File: config.mk
export PLATFORM = asap7
export DESIGN_NAME = seq_tx_flat
export DESIGN_NICKNAME = d
export VERILOG_FILES = /design/src/rtl/seq_tx_if.sv /design/src/rtl/seq_tx.sv /design/src/flat_wrapper.sv
export SDC_FILE = /design/constraint.sdc
export NUM_CORES = 1
export LEC_CHECK = 0
export BUFFER_PORTS_ARGS = -buffer_cell BUFx2_ASAP7_75t_R
export CAP_MARGIN = 20
export CORE_MARGIN = 1
export CORE_UTILIZATION = 60
export CORNER = TC
export CTS_CLUSTER_SIZE = 16
export DETAILED_ROUTE_END_ITERATION = 16
export PLACE_DENSITY = 0.8
export SETUP_SLACK_MARGIN = 15.0
export SYNTH_ARGS = -nofsm -noshare
export SYNTH_HDL_FRONTEND = slang
export SYNTH_SLANG_ARGS = --single-unit
File: constraint.sdc
# times in ps, capacitances in fF
create_clock -name clk_i -period 750 [get_ports clk_i]
set_input_delay 75 -clock clk_i [delete_from_list [all_inputs] [get_ports clk_i]]
set_output_delay 75 -clock clk_i [all_outputs]
set_load 2 [all_outputs]
File: src/rtl/seq_tx_if.sv
// Parallel frame load port for seq_tx: valid/ready handshake carrying data, length and repeat count.
interface seq_tx_if #(
   parameter int unsigned WIDTH = 8,
   parameter int unsigned LEN_W = 4,
   parameter int unsigned REP_W = 4
);
   logic             valid;
   logic             ready;
   logic [WIDTH-1:0] data;
   logic [LEN_W-1:0] len;
   logic [REP_W-1:0] rep;

   modport master (output valid, output data, output len, output rep, input ready);
   modport slave  (input valid, input data, input len, input rep, output ready);
endinterface

File: src/rtl/seq_tx.sv
// Bit-serial pattern transmitter: shifts a loaded frame out MSB-first, repeating it with optional
// idle gaps between repetitions.
module seq_tx #(
   parameter int unsigned WIDTH = 8,
   parameter int unsigned LEN_W = 4,
   parameter int unsigned REP_W = 4,
   parameter int unsigned GAP   = 2
) (
   input  logic     clk_i,
   input  logic     rstn_i,
   seq_tx_if.slave  load,
   input  logic     abort_i,
   output logic     out_o,
   output logic     out_valid_o,
   output logic     busy_o,
   output logic     done_o
);

   localparam int unsigned DataPad = 2 ** LEN_W;
   localparam int unsigned GapW    = (GAP > 1) ? $clog2(GAP) : 1;
   localparam logic [LEN_W-1:0] WidthL = LEN_W'(WIDTH);

   typedef enum logic [1:0] {StIdle, StShift, StGap} state_e;

   state_e             state_q, state_d;
   logic [WIDTH-1:0]   data_q, data_d;
   logic [LEN_W-1:0]   len_q, len_d;
   logic [LEN_W-1:0]   idx_q, idx_d;
   logic [REP_W-1:0]   rep_q, rep_d;
   logic [GapW-1:0]    gap_q, gap_d;
   logic               out_q, out_d;
   logic               out_valid_q, out_valid_d;
   logic               done_q, done_d;

   // Zero-extended views so any LEN_W-wide index stays in range.
   logic [DataPad-1:0] data_ext;
   logic [DataPad-1:0] load_ext;
   logic [LEN_W-1:0]   len_eff;

   assign data_ext = DataPad'(data_q);
   assign load_ext = DataPad'(load.data);
   assign len_eff  = (load.len > WidthL) ? WidthL : load.len;

   always_comb begin
      state_d     = state_q;
      data_d      = data_q;
      len_d       = len_q;
      idx_d       = idx_q;
      rep_d       = rep_q;
      gap_d       = gap_q;
      out_d       = 1'b0;
      out_valid_d = 1'b0;
      done_d      = 1'b0;

      unique case (state_q)
         StIdle: begin
            if (!abort_i && load.valid) begin
               data_d = load.data;
               len_d  = len_eff;
               rep_d  = load.rep;
               if (len_eff == '0) begin
                  done_d = 1'b1;
               end else begin
                  state_d     = StShift;
                  idx_d       = len_eff - LEN_W'(1);
                  out_d       = load_ext[len_eff - LEN_W'(1)];
                  out_valid_d = 1'b1;
               end
            end
         end
         StShift: begin
            if (abort_i) begin
               state_d = StIdle;
            end else if (idx_q != '0) begin
               idx_d       = idx_q - LEN_W'(1);
               out_d       = data_ext[idx_q - LEN_W'(1)];
               out_valid_d = 1'b1;
            end else if (rep_q != '0) begin
               if (GAP > 0) begin
                  state_d = StGap;
                  gap_d   = GapW'(GAP - 1);
               end else begin
                  rep_d       = rep_q - REP_W'(1);
                  idx_d       = len_q - LEN_W'(1);
                  out_d       = data_ext[len_q - LEN_W'(1)];
                  out_valid_d = 1'b1;
               end
            end else begin
               state_d = StIdle;
               done_d  = 1'b1;
            end
         end
         StGap: begin
            if (abort_i) begin
               state_d = StIdle;
            end else if (gap_q == '0) begin
               state_d     = StShift;
               rep_d       = rep_q - REP_W'(1);
               idx_d       = len_q - LEN_W'(1);
               out_d       = data_ext[len_q - LEN_W'(1)];
               out_valid_d = 1'b1;
            end else begin
               gap_d = gap_q - GapW'(1);
            end
         end
         default: state_d = StIdle;
      endcase
   end

   always_ff @(posedge clk_i) begin
      if (!rstn_i) begin
         state_q     <= StIdle;
         data_q      <= '0;
         len_q       <= '0;
         idx_q       <= '0;
         rep_q       <= '0;
         gap_q       <= '0;
         out_q       <= 1'b0;
         out_valid_q <= 1'b0;
         done_q      <= 1'b0;
      end else begin
         state_q     <= state_d;
         data_q      <= data_d;
         len_q       <= len_d;
         idx_q       <= idx_d;
         rep_q       <= rep_d;
         gap_q       <= gap_d;
         out_q       <= out_d;
         out_valid_q <= out_valid_d;
         done_q      <= done_d;
      end
   end

   assign load.ready  = (state_q == StIdle);
   assign busy_o      = (state_q != StIdle);
   assign out_o       = out_q;
   assign out_valid_o = out_valid_q;
   assign done_o      = done_q;

endmodule

File: src/flat_wrapper.sv
// flat-port wrapper written by rule: the top's interface ports become plain ports
module seq_tx_flat 
#(
   parameter int unsigned WIDTH = 8,
   parameter int unsigned LEN_W = 4,
   parameter int unsigned REP_W = 4,
   parameter int unsigned GAP   = 2
)
  (clk_i, rstn_i, abort_i, out_o, out_valid_o, busy_o, done_o, load_valid, load_data, load_len, load_rep, load_ready);
  seq_tx_if #(.WIDTH(WIDTH), .LEN_W(LEN_W), .REP_W(REP_W)) load_i ();
  input  logic clk_i;
  input  logic rstn_i;
  input  logic abort_i;
  output logic out_o;
  output logic out_valid_o;
  output logic busy_o;
  output logic done_o;
  input wire logic [$bits(load_i.valid)-1:0] load_valid;
  input wire logic [$bits(load_i.data)-1:0] load_data;
  input wire logic [$bits(load_i.len)-1:0] load_len;
  input wire logic [$bits(load_i.rep)-1:0] load_rep;
  output wire logic [$bits(load_i.ready)-1:0] load_ready;
  assign load_i.valid = load_valid;
  assign load_i.data = load_data;
  assign load_i.len = load_len;
  assign load_i.rep = load_rep;
  assign load_ready = load_i.ready;
  seq_tx #(.WIDTH(WIDTH), .LEN_W(LEN_W), .REP_W(REP_W), .GAP(GAP)) u_core (.clk_i(clk_i), .rstn_i(rstn_i), .load(load_i), .abort_i(abort_i), .out_o(out_o), .out_valid_o(out_valid_o), .busy_o(busy_o), .done_o(done_o));
endmodule
==> results of run 1 <==
==> cells by family (layout without fill, tap and decap cells) <==
kind of cell / count (synthesis) / count (layout) / share of synthesized area [%]
DFF: 26 / 26 / 29.7
AOI/OAI and AO/OA: 63 / 63 / 28.0
buffers and inverters: 42 / 55 / 9.38
and+or+nand+nor: 80 / 80 / 28.4
xor gates and xnor gates: 7 / 7 / 4.41
==> worst max-delay path: cells and delay by family, from the launching register on <==
kind / cells / cell delay, ps
AO/OA/AOI/OAI: 4 / 129
flip-flops: 1 / 96
buffers and inverters: 1 / 58
AND/OR/NAND/NOR: 1 / 41
==> per-layer routing <==
metal  global-route usage, %  vias up
M7                         0        -
M6                         0        0
M5                      2.50        0
M4                      2.14       20
M3                      19.1      134
M2                      21.2     1069
M1                         -      788
==> Yosys cell counts <==
cell type,count,share of area [%]
INVx1,28,4.8
DFFHQNx1,26,30
OA211x2,21,9.6
AND3x1,15,5.1
AND2x2,14,4.8
NAND2x1,14,4.8
OR3x1,14,4.8
BUFx2,12,3.4
AO21x1,11,3.8
OA21x2,10,4.0
NOR2x1,7,2.4
AND4x1,6,2.4
OAI21x1,6,2.7
AO22x1,5,2.6
XNOR2x2,5,3.1
AOI21x1,4,1.8
OR2x2,4,1.4
OR4x1,3,1.2
AND4x2,2,0.92
AO32x1,2,0.92
AOI221x1,2,1.6
BUFx6f,2,1.1
XOR2x2,2,1.3
AND2x4,1,0.57
AO21x2,1,0.40
AO221x1,1,0.57
==> sequential cells by signal (all words and copies together) (netlist names) <==
register,count
u_core.data_q,8
u_core.done_o,1
u_core.gap_q,1
u_core.idx_q,4
u_core.len_q,4
u_core.out_o,1
u_core.out_valid_o,1
u_core.rep_q,4
u_core.state_q,2
==> worst min path at each step <==
stage | startpoint | cells after the start | slack [ps] | end
2_1_floorplan | u_core.rep_q[0] | 1 | 71 | u_core.rep_q[0]
3_3_place_gp | u_core.rep_q[0] | 1 | 75 | u_core.rep_q[0]
3_5_place_dp | u_core.rep_q[0] | 1 | 77 | u_core.rep_q[0]
4_1_cts | load_rep[0] | 3 | 51 | u_core.rep_q[0]
5_1_grt | load_data[0] | 2 | 50 | u_core.data_q[0]
6_report | load_rep[0] | 3 | 51 | u_core.rep_q[0]
==> area by class of cell <==
cell class | count | share of cell area, %
Clock buffer | 3 | 0.792
Inverter | 28 | 4.43
Multi-Input combinational cell | 150 | 56.1
Sequential cell | 26 | 27.4
Tap cell | 46 | 4.85
Timing Repair Buffer | 24 | 6.33
==> through the flow <==
step | hold slack, ps | util (%)
CTS | 50.6 | 68.7
floorplan | 70.7 | -
detailed placement | 76.6 | 68.1
global route | 49.8 | 68.7
global placement | 74.9 | 68.1
finish | 50.9 | 68.7
==> layout by cell type (no fill, tap or decap) <==
master and n:
BUFx2 27, OAI21x1 6, AO21x1 11, OR3x1 14, OR2x2 4, AND2x4 1
NAND2x1 14, AO21x2 1, OR4x1 3, AND3x1 15, NOR2x1 7, OA21x2 10
XNOR2x2 5, AND4x2 2, AO32x1 2, XOR2x2 2, AO22x1 5, AND4x1 6
AND2x2 14, AOI21x1 4, DFFHQNx1 26, INVx1 28, AOI221x1 2, AO221x1 1
OA211x2 21
==> power breakdown <==
group | switching [mW] | internal [mW]
Clock | 0.0115 | 0.00421
Combinational | 0.0123 | 0.0147
Sequential | 0.00357 | 0.0440
Total | 0.0274 | 0.0629
==> results.tsv, run 1 <==
stage	metric	value	unit
outcome	status	finished, final reports clean	
final_layout	post-route cell area	27.6	sq um
die	Die Height	8.52	um
routing	DR vias	2011	
worst_setup_path	worst path cell trace	INVx1, AND2x2, AO32x1, AO21x2, OA211x2, AOI221x1	
routing	DR top layer	M5	
final_layout	storage element area	7.58	sq um
synth	Yosys reg bits	26	
die	Starting Density	63.3	%
routing	antenna viol nets, final	0	
timing	Setup TNS Final	0	ps
place	Final HPWL DP	401	um
clock_tree	CTS tree	done	
place	Place WS	420	ps
synth	sequential area share after synthesis	29.7	%
synth	number of cells produced by synthesis	218	
final_layout	final std cells w/o fill	277	
clock_tree	clk slew on worst S/H paths	43	ps
synth	Post-Syn Area	25.5	sq um
clock_tree	CTS Hold Bufs	0	
power	leak pwr	23.3	nW
final_layout	area of the multi-input gates	15.5	sq um
worst_setup_path	CP Launch Type	flop	
routing	M3 WL	254	um
clock_tree	H-tree depth	1	
clock_tree	worst skew pair latency	50	ps
run	maxcap violations	0	
power	Worst VDD drop	0.00126	V
place	IO Port Bufs	24	
clock_tree	post-cts resize count	0	
worst_setup_path	WP data required	786	ps
routing	wire length on M2	193	um
final_layout	synthesis-to-finish area growth	8.41	%
timing	relative slew slack	53.2	%
power	pwr/cell area	3270	mW/mm^2
global_route	global route overflow	0	
synth	Yosys cell types	26	
final_layout	fillers	247	
final_layout	share of cells above drive strength 1	37.7	%
global_route	pin count of the biggest net entering global routing	24	
global_route	number of global-route vias before repair	1889	
synth	Synth Area per Inst	0.117	sq um
worst_setup_path	CP Max Fanout	13	
worst_setup_path	Crit. End Element	flop	
clock_tree	# Post-CTS Setup Buffers	0	
worst_setup_path	CP max stage cell	DFFHQNx1	
clock_tree	Max Root-Sink Buffers	2	
worst_setup_path	Reg-to-Reg End	u_core.idx_q[2]	
worst_setup_path	crit path to	u_core.idx_q[2]	
worst_setup_path	max incr delay on CP	96	ps
worst_setup_path	CP Class	flop to flop	
worst_setup_path	worst setup path start	u_core.state_q[1]	
power	Tot Pwr	90.3	uW
place	dpl cell area	27.4	sq um
routing	drt total wl	508	um
routing	Vias/cell	7.26	
die	Die ar.	72.5	sq um
routing	DRC Markers	0	
timing	worst setup margin	409	ps
min_path	Hold Crit Class	input port to flop	
routing	M4 WL	44	um
place	global placer's final weighted congestion	0.504	
die	num ports	25	
worst_setup_path	worst-case reg-to-reg path depth	6	
routing	Routed wire per std cell	1.83	um
timing	Finish-stage setup viols	0	
worst_setup_path	Worst Path Arrival	376	ps
die	die width	8.52	um
routing	Pre-antenna DRT Iters	4	
timing	Worst-Margin Slew	150	ps
synth	syn nets	238	
routing	initial drt markers	68	
timing	RSZ-0062 raised after global routing	false	
final_layout	Antenna Cells	0	
clock_tree	root buffer selected by CTS	BUFx2	
timing	Final Hold Viols	0	
clock_tree	CTS Buf Count	3	
final_layout	fin nets	253	
timing	Tmin final	341	ps
timing	Max Slew Vio Count	0	
die	core area	40.2	sq um
die	Row Count	23	
global_route	gr usage total	9.31	%
clock_tree	Sink Count	26	
timing	skew final	4.87	ps
worst_setup_path	worst r2r src	u_core.state_q[1]	
place	Placed Cells	274	
timing	Final Cycle Share	45.4	%
synth	Yosys warnings	1	
global_route	first-pass GRT wire length	841	um
timing	Fmax	2930	MHz
worst_setup_path	R2R Setup Slk	409	ps
No activity file was read; power rests on OpenSTA's default activity.
==> inputs of run 2 (changes only) <==
--- a/config.mk
+++ b/config.mk
@@ -5,14 +5,15 @@
 export SDC_FILE = /design/constraint.sdc
 export NUM_CORES = 1
 export LEC_CHECK = 0
+export ABC_AREA = 1
 export BUFFER_PORTS_ARGS = -buffer_cell BUFx2_ASAP7_75t_R
 export CAP_MARGIN = 20
 export CORE_MARGIN = 1
-export CORE_UTILIZATION = 60
+export CORE_UTILIZATION = 53
 export CORNER = TC
 export CTS_CLUSTER_SIZE = 16
 export DETAILED_ROUTE_END_ITERATION = 16
-export PLACE_DENSITY = 0.8
+export PLACE_DENSITY = 0.74
 export SETUP_SLACK_MARGIN = 15.0
 export SYNTH_ARGS = -nofsm -noshare
 export SYNTH_HDL_FRONTEND = slang
==> constraint.sdc (replaced) <==
# times in ps, capacitances in fF
create_clock -name clk_i -period 290 [get_ports clk_i]
set_input_delay 29 -clock clk_i [delete_from_list [all_inputs] [get_ports clk_i]]
set_output_delay 29 -clock clk_i [all_outputs]
set_load 2 [all_outputs]
==> results.tsv, run 2 <==
stage	metric	value	unit	change
global_route	global route overflow	0		unchanged
timing	Finish-stage setup viols	0		unchanged
power	pwr/cell area	8120	mW/mm^2	was 3270 mW/mm^2
timing	Tmin final	267	ps	was 341 ps
synth	sequential area share after synthesis	27.3	%	was 29.7%
clock_tree	CTS Hold Bufs	0		unchanged
min_path	hold path start	load_data[6]		was load_rep[0]
timing	Final Cycle Share	92.0	%	was 45.4%
timing	relative slew slack	66.0	%	was 53.2%
worst_setup_path	CP Class	flop to flop		unchanged
worst_setup_path	CP Buf/Inv Count	1		unchanged
power	Worst VDD drop	0.00191	V	was 0.00126 V
worst_setup_path	Worst Path Arrival	302	ps	was 376 ps
final_layout	commonest non-fill, non-tap cell in the layout	INVx1		unchanged
synth	Synth top area share	27.3	%	was 29.7%
synth	Synth top cells by count	INVx1, NAND2x1, DFFHQNx1, OA21x2, NOR2x1		was INVx1, DFFHQNx1, OA211x2
routing	drt total wl	482	um	was 508 um
timing	Setup TNS Final	0	ps	unchanged
place	Placed Cells	308		was 274
final_layout	Reg with most FFs	u_core.data_q		unchanged
place	Final HPWL DP	401	um	about the same
routing	antenna viol nets, final	0		unchanged
synth	number of cells produced by synthesis	237		was 218
die	Starting Density	55.0	%	was 63.3%
worst_setup_path	worst path cell trace	AND2x4, AND3x4, NAND2x2, INVx1, OR3x1, AOI21x1		was INVx1, AND2x2, AO32x1, AO21x2, OA211x2, AOI221x1
synth	Yosys warnings	1		unchanged
outcome	status	finished, final reports clean		unchanged
final_layout	synthesis-to-finish area growth	11.0	%	was 8.41%
routing	DRC Markers	0		unchanged
worst_setup_path	Crit path max-delay family	simple AND/OR/NAND/NOR gates		was compound AO/OA/AOI/OAI gates
worst_setup_path	Crit. End Element	flop		unchanged
place	IO Port Bufs	24		unchanged
synth	Primary FF master, synth	DFFHQNx1		unchanged
clock_tree	worst skew pair latency	52	ps	was 50 ps
timing	RSZ-0062 raised after global routing	false		unchanged
global_route	gr usage total	7.29	%	was 9.31%
synth	dominant cells by area after synthesis	DFFHQNx1, NAND2x1, OA21x2, AOI21x1, OAI21x1		was DFFHQNx1, OA211x2, AND3x1, AND2x2, INVx1
worst_setup_path	worst setup path start	u_core.state_q[1]		unchanged
synth	Post-Syn Area	27.7	sq um	was 25.5 sq um
die	Die Height	9.23	um	was 8.52 um
synth	most frequent cell after synthesis	INVx1		unchanged
synth	area leader, netlist	DFFHQNx1		unchanged
min_path	Hold Crit Depth	2		was 3
die	core area	50.4	sq um	was 40.2 sq um
power	Tot Pwr	250	uW	was 90.3 uW
worst_setup_path	worst-case reg-to-reg path depth	6		unchanged
clock_tree	Max Root-Sink Buffers	2		unchanged
min_path	Hold Crit Class	input port to flop		unchanged
timing	Fmax	3750	MHz	was 2930 MHz
worst_setup_path	CP max stage cell	DFFHQNx1		unchanged
worst_setup_path	WP data required	325	ps	was 786 ps
routing	initial drt markers	32		was 68
timing	Worst-Margin Slew	109	ps	was 150 ps
global_route	pin count of the biggest net entering global routing	20		was 24
final_layout	Antenna Cells	0		unchanged
die	Die ar.	85.2	sq um	was 72.5 sq um
routing	Pre-antenna DRT Iters	2		was 4
global_route	number of global-route vias before repair	1794		was 1889
worst_setup_path	max incr delay on CP	85	ps	was 96 ps
final_layout	commonest cells after routing, fill and taps aside	INVx1, NAND2x1, BUFx2, OA21x2, DFFHQNx1		was INVx1, BUFx2, DFFHQNx1, OA211x2, AND3x1
routing	Routed wire per std cell	1.54	um	was 1.83 um
die	die width	9.23	um	was 8.52 um
synth	Yosys reg bits	26		unchanged
die	Row Count	26		was 23
final_layout	fillers	289		was 247
run	maxcap violations	0		unchanged
routing	DR vias	1951		was 2011
place	Place WS	26.3	ps	was 420 ps
timing	skew final	5.98	ps	was 4.87 ps
synth	syn nets	257		was 238
timing	Final Hold Viols	0		unchanged
final_layout	fin nets	281		was 253
global_route	first-pass GRT wire length	815	um	was 841 um
final_layout	Largest register FFs	8		unchanged
final_layout	final std cells w/o fill	312		was 277
power	leak pwr	25.3	nW	was 23.3 nW
synth	Async S/R FF share, synth	0	%	unchanged
clock_tree	Sink Count	26		unchanged
worst_setup_path	CP Launch Type	flop		unchanged
place	global placer's final weighted congestion	0.521		was 0.504
worst_setup_path	Worst path depth	6		unchanged
worst_setup_path	worst r2r src	u_core.state_q[1]		unchanged
clock_tree	H-tree depth	1		unchanged
clock_tree	CTS Buf Count	3		unchanged
final_layout	share of cells above drive strength 1	32.7	%	was 37.7%
synth	Yosys cell types	35		was 26
die	num ports	25		unchanged
timing	Max Slew Vio Count	0		unchanged
clock_tree	CTS tree	done		unchanged
clock_tree	clk slew on worst S/H paths	47	ps	was 43 ps
synth	Synth Area per Inst	0.117	sq um	about the same
worst_setup_path	CP Max Fanout	13		unchanged
routing	Vias/cell	6.25		was 7.26
timing	worst setup margin	23.2	ps	was 409 ps
clock_tree	root buffer selected by CTS	BUFx2		unchanged
-- run 2: cell types whose count changed in the layout (fill, tap and decap cells not counted), moves of 8 or more --
| cell | change |
|---|---|
| AND3x1 | -11 |
| OA21x2 | +16 |
| NOR2x1 | +11 |
| AOI21x1 | +11 |
| OAI21x1 | +9 |
| OA211x2 | -18 |
| INVx1 | +8 |
| AND2x2 | -8 |
| NAND2x1 | +18 |
-- run 2: repair_timing --
| item | 4_1_cts | 5_1_grt |
|---|---|---|
| setup buffers | 0 | 0 |
| setup endpoints to repair | 0 | 3 |
| resized for setup | 0 | 1 |
-- run 2: area by class of cell --
| class | count | area, sq um | share of cell area, % |
|---|---|---|---|
| Timing Repair Buffer | 27 | 2.01 | 6.54 |
| Tap cell | 52 | 1.52 | 4.93 |
| Sequential cell | 26 | 7.60 | 24.7 |
| Clock buffer | 4 | 0.335 | 1.09 |
| Inverter | 40 | 1.85 | 6.02 |
| Multi-Input combinational cell | 163 | 17.5 | 56.8 |
-- run 2: routing by layer --
| metal | vias up | GRT usage [%] | routed length [um] |
|---|---|---|---|
| M1 | 819 | - | - |
| M2 | 1027 | 18.0 | 203 |
| M3 | 86 | 13.2 | 223 |
| M4 | 19 | 1.85 | 39 |
| M5 | 0 | 2.38 | 16 |
| M6 | 0 | 0 | 0 |
| M7 | - | 0 | 0 |
-- run 2: worst paths after layout --
path,end,slack (ps)
hold / removal,u_core.data_q[6],5
setup / recovery,u_core.idx_q[1],23
setup reg to reg,u_core.idx_q[1],23
hold reg to reg,u_core.idx_q[2],68
-- run 2: report_power, final --
group,switching [mW],internal [mW],total [mW]
clock,0.0327,0.0170,0.0497
sequential,0.00704,0.114,0.121
combinational,0.0452,0.0340,0.0793
total,0.0849,0.165,0.250
-- run 2: cell families after synthesis --
group,count (synthesis),share of synthesized area [%]
flip-flops,26,27.3
AND/OR/NAND/NOR,86,31.6
AO/OA/AOI/OAI,74,29.7
buffers and inverters,48,9.67
XOR/XNOR,3,1.74
-- run 2: worst reg2reg max path, stage delays in order, from the launching register on --
cell and delay, ps:
DFFHQNx1 85, AND2x4 33, AND3x4 34, NAND2x2 25, INVx1 25, OR3x1 37
AOI21x1 12
-- run 2: per-stage QoR --
stage	hold slack [ps]	util (%)	area, sq um
floorplan	47.8	-	27.7
global placement	66.5	60.4	30.4
detailed placement	67.1	60.4	30.4
CTS	4.52	61.0	30.8
global route	1.67	61.0	30.8
finish	4.95	61.0	30.8
==> inputs of run 3 (changes only) <==
--- a/config.mk
+++ b/config.mk
@@ -14,6 +14,7 @@
 export CTS_CLUSTER_SIZE = 16
 export DETAILED_ROUTE_END_ITERATION = 16
 export PLACE_DENSITY = 0.74
+export REMOVE_ABC_BUFFERS = 1
 export SETUP_SLACK_MARGIN = 15.0
 export SYNTH_ARGS = -nofsm -noshare
 export SYNTH_HDL_FRONTEND = slang
==> results.tsv, run 3 (synthesis gave the netlist of run 2 again) <==
stage	metric	value	unit	change
routing	drt total wl	494	um	was 482 um
die	die width	9.23	um	unchanged
routing	M3 WL	231	um	was 223 um
place	global placer's final weighted congestion	0.538		was 0.521
final_layout	Largest register FFs	8		unchanged
timing	Fmax	3810	MHz	was 3750 MHz
min_path	Worst Hold Path EP	u_core.data_q[6]		unchanged
final_layout	Layout Utilization	60.8	%	was 61.0%
clock_tree	Sink Count	26		unchanged
timing	Tmin final	262	ps	was 267 ps
clock_tree	# Post-CTS Setup Buffers	0		unchanged
worst_setup_path	CP Launch Type	flop		unchanged
place	IO Port Bufs	24		unchanged
power	leak pwr	25.2	nW	was 25.3 nW
timing	Max Slew Vio Count	0		unchanged
worst_setup_path	Reg-to-Reg End	u_core.rep_q[2]		was u_core.idx_q[1]
worst_setup_path	worst r2r src	u_core.state_q[0]		was u_core.state_q[1]
global_route	pin count of the biggest net entering global routing	20		unchanged
clock_tree	root buffer selected by CTS	BUFx2		unchanged
die	core area	50.4	sq um	unchanged
worst_setup_path	R2R Setup Slk	28	ps	was 23 ps
global_route	gr usage total	7.66	%	was 7.29%
global_route	global route overflow	0		unchanged
final_layout	commonest cells after routing, fill and taps aside	INVx1, NAND2x1, BUFx2, OA21x2, DFFHQNx1		unchanged
timing	skew final	3.90	ps	was 5.98 ps
final_layout	commonest non-fill, non-tap cell in the layout	INVx1		unchanged
routing	M4 WL	37	um	was 39 um
timing	Final Cycle Share	90.4	%	was 92.0%
timing	Setup TNS Final	0	ps	unchanged
timing	Final Hold Viols	0		unchanged
die	Row Count	26		unchanged
power	Worst VDD drop	0.00192	V	was 0.00191 V
min_path	hold path start	load_data[6]		unchanged
global_route	number of global-route vias before repair	1937		was 1794
min_path	Hold Crit Depth	2		unchanged
place	dpl cell area	30.4	sq um	unchanged
routing	wire length on M2	211	um	was 203 um
routing	Vias/cell	6.33		was 6.25
place	Final HPWL DP	406	um	was 401 um
outcome	status	finished, final reports clean		unchanged
timing	Finish-stage setup viols	0		unchanged
min_path	Hold Crit Class	input port to flop		unchanged
final_layout	Reg with most FFs	u_core.data_q		unchanged
power	pwr/cell area	7920	mW/mm^2	was 8120 mW/mm^2
global_route	first-pass GRT wire length	849	um	was 815 um
final_layout	post-route cell area	30.7	sq um	was 30.8 sq um
routing	Pre-antenna DRT Iters	4		was 2
worst_setup_path	Worst Path Arrival	305	ps	was 302 ps
timing	relative slew slack	64.3	%	was 66.0%
routing	DR top layer	M5		unchanged
routing	initial drt markers	34		was 32
clock_tree	worst skew pair latency	50	ps	was 52 ps
final_layout	fin nets	281		unchanged
worst_setup_path	CP Class	flop to flop		unchanged
routing	DR vias	1968		was 1951
routing	DRC Markers	0		unchanged
final_layout	Antenna Cells	0		unchanged
worst_setup_path	WP data required	333	ps	was 325 ps
die	Die ar.	85.2	sq um	unchanged
clock_tree	H-tree depth	1		unchanged
timing	hold_ws	5.02	ps	was 4.95 ps
worst_setup_path	worst-case reg-to-reg path depth	8		was 6
run	maxcap violations	0		unchanged
timing	Worst-Margin Slew	114	ps	was 109 ps
clock_tree	CTS tree	done		unchanged
timing	RSZ-0062 raised after global routing	false		unchanged
worst_setup_path	CP Max Fanout	10		was 13
power	Tot Pwr	243	uW	was 250 uW
die	Starting Density	55.0	%	unchanged
final_layout	share of cells above drive strength 1	32.4	%	was 32.7%
clock_tree	Max Root-Sink Buffers	2		unchanged
clock_tree	CTS Buf Count	3		unchanged
die	Die Height	9.23	um	unchanged
worst_setup_path	Crit. End Element	flop		unchanged
routing	antenna viol nets, final	0		unchanged
clock_tree	clk slew on worst S/H paths	43	ps	was 47 ps
final_layout	synthesis-to-finish area growth	10.6	%	was 11.0%
die	num ports	25		unchanged
routing	Routed wire per std cell	1.59	um	was 1.54 um
run 3: cell count changes in the layout (fill, tap and decap cells not counted), sizes merged:
cell,previous run,this run
BUF,31,30
run 3: critical path, cell delays in order, from the launching register on:
cell	delay, ps
DFFHQNx2	85
INVx4	17
NOR2x2	26
NAND3x2	37
INVx2	16
NOR2x2	20
INVx3	11
NAND2x1	13
AND3x2	28
run 3: metal layers:
metal / global-route usage (%) / up-vias
M3: 14.4 / 89
M6: 0 / 0
M7: 0 / -
M4: 1.43 / 13
M1: - / 818
M2: 19.3 / 1048
M5: 2.04 / 0
run 3: what timing repair did:
action	4_1_cts	5_1_grt
resized for setup	0	1
endpoints found under the setup margin	0	1
hold buffers	0	0
run 3: stage by stage:
step	std cells	setup WS [ps]
6_report	311	27.8
5_1_grt	311	17.1
4_1_cts	311	26.7
3_5_place_dp	308	26.3
3_3_place_gp	308	31.0
2_1_floorplan	229	37.1
run 3: area by class of cell:
cell class | count | area [sq um]
clock buffers | 3 | 0.219
well taps | 52 | 1.52
fillers | 313 | 19.8
flip-flops and latches | 26 | 7.60
repair buffers | 27 | 2.01
multi-input cells | 163 | 17.5
inverters | 40 | 1.85
run 3: power breakdown:
group | internal [mW] | switching, mW
Clock | 0.0109 | 0.0311
Combinational | 0.0341 | 0.0456
Sequential | 0.114 | 0.00713
run 3: worst max-delay path by stage:
stage / depth (start not counted) / startpoint / slack (ps) / endpoint
final: 8 / u_core.state_q[0] / 28 / u_core.rep_q[2]
after global routing: 8 / u_core.state_q[0] / 17 / u_core.rep_q[2]
after floorplan: 7 / u_core.state_q[0] / 37 / u_core.rep_q[2]
after detailed placement: 8 / u_core.state_q[0] / 26 / u_core.rep_q[2]
after global placement: 8 / u_core.state_q[0] / 31 / u_core.rep_q[2]
after CTS: 8 / u_core.state_q[0] / 27 / u_core.rep_q[2]
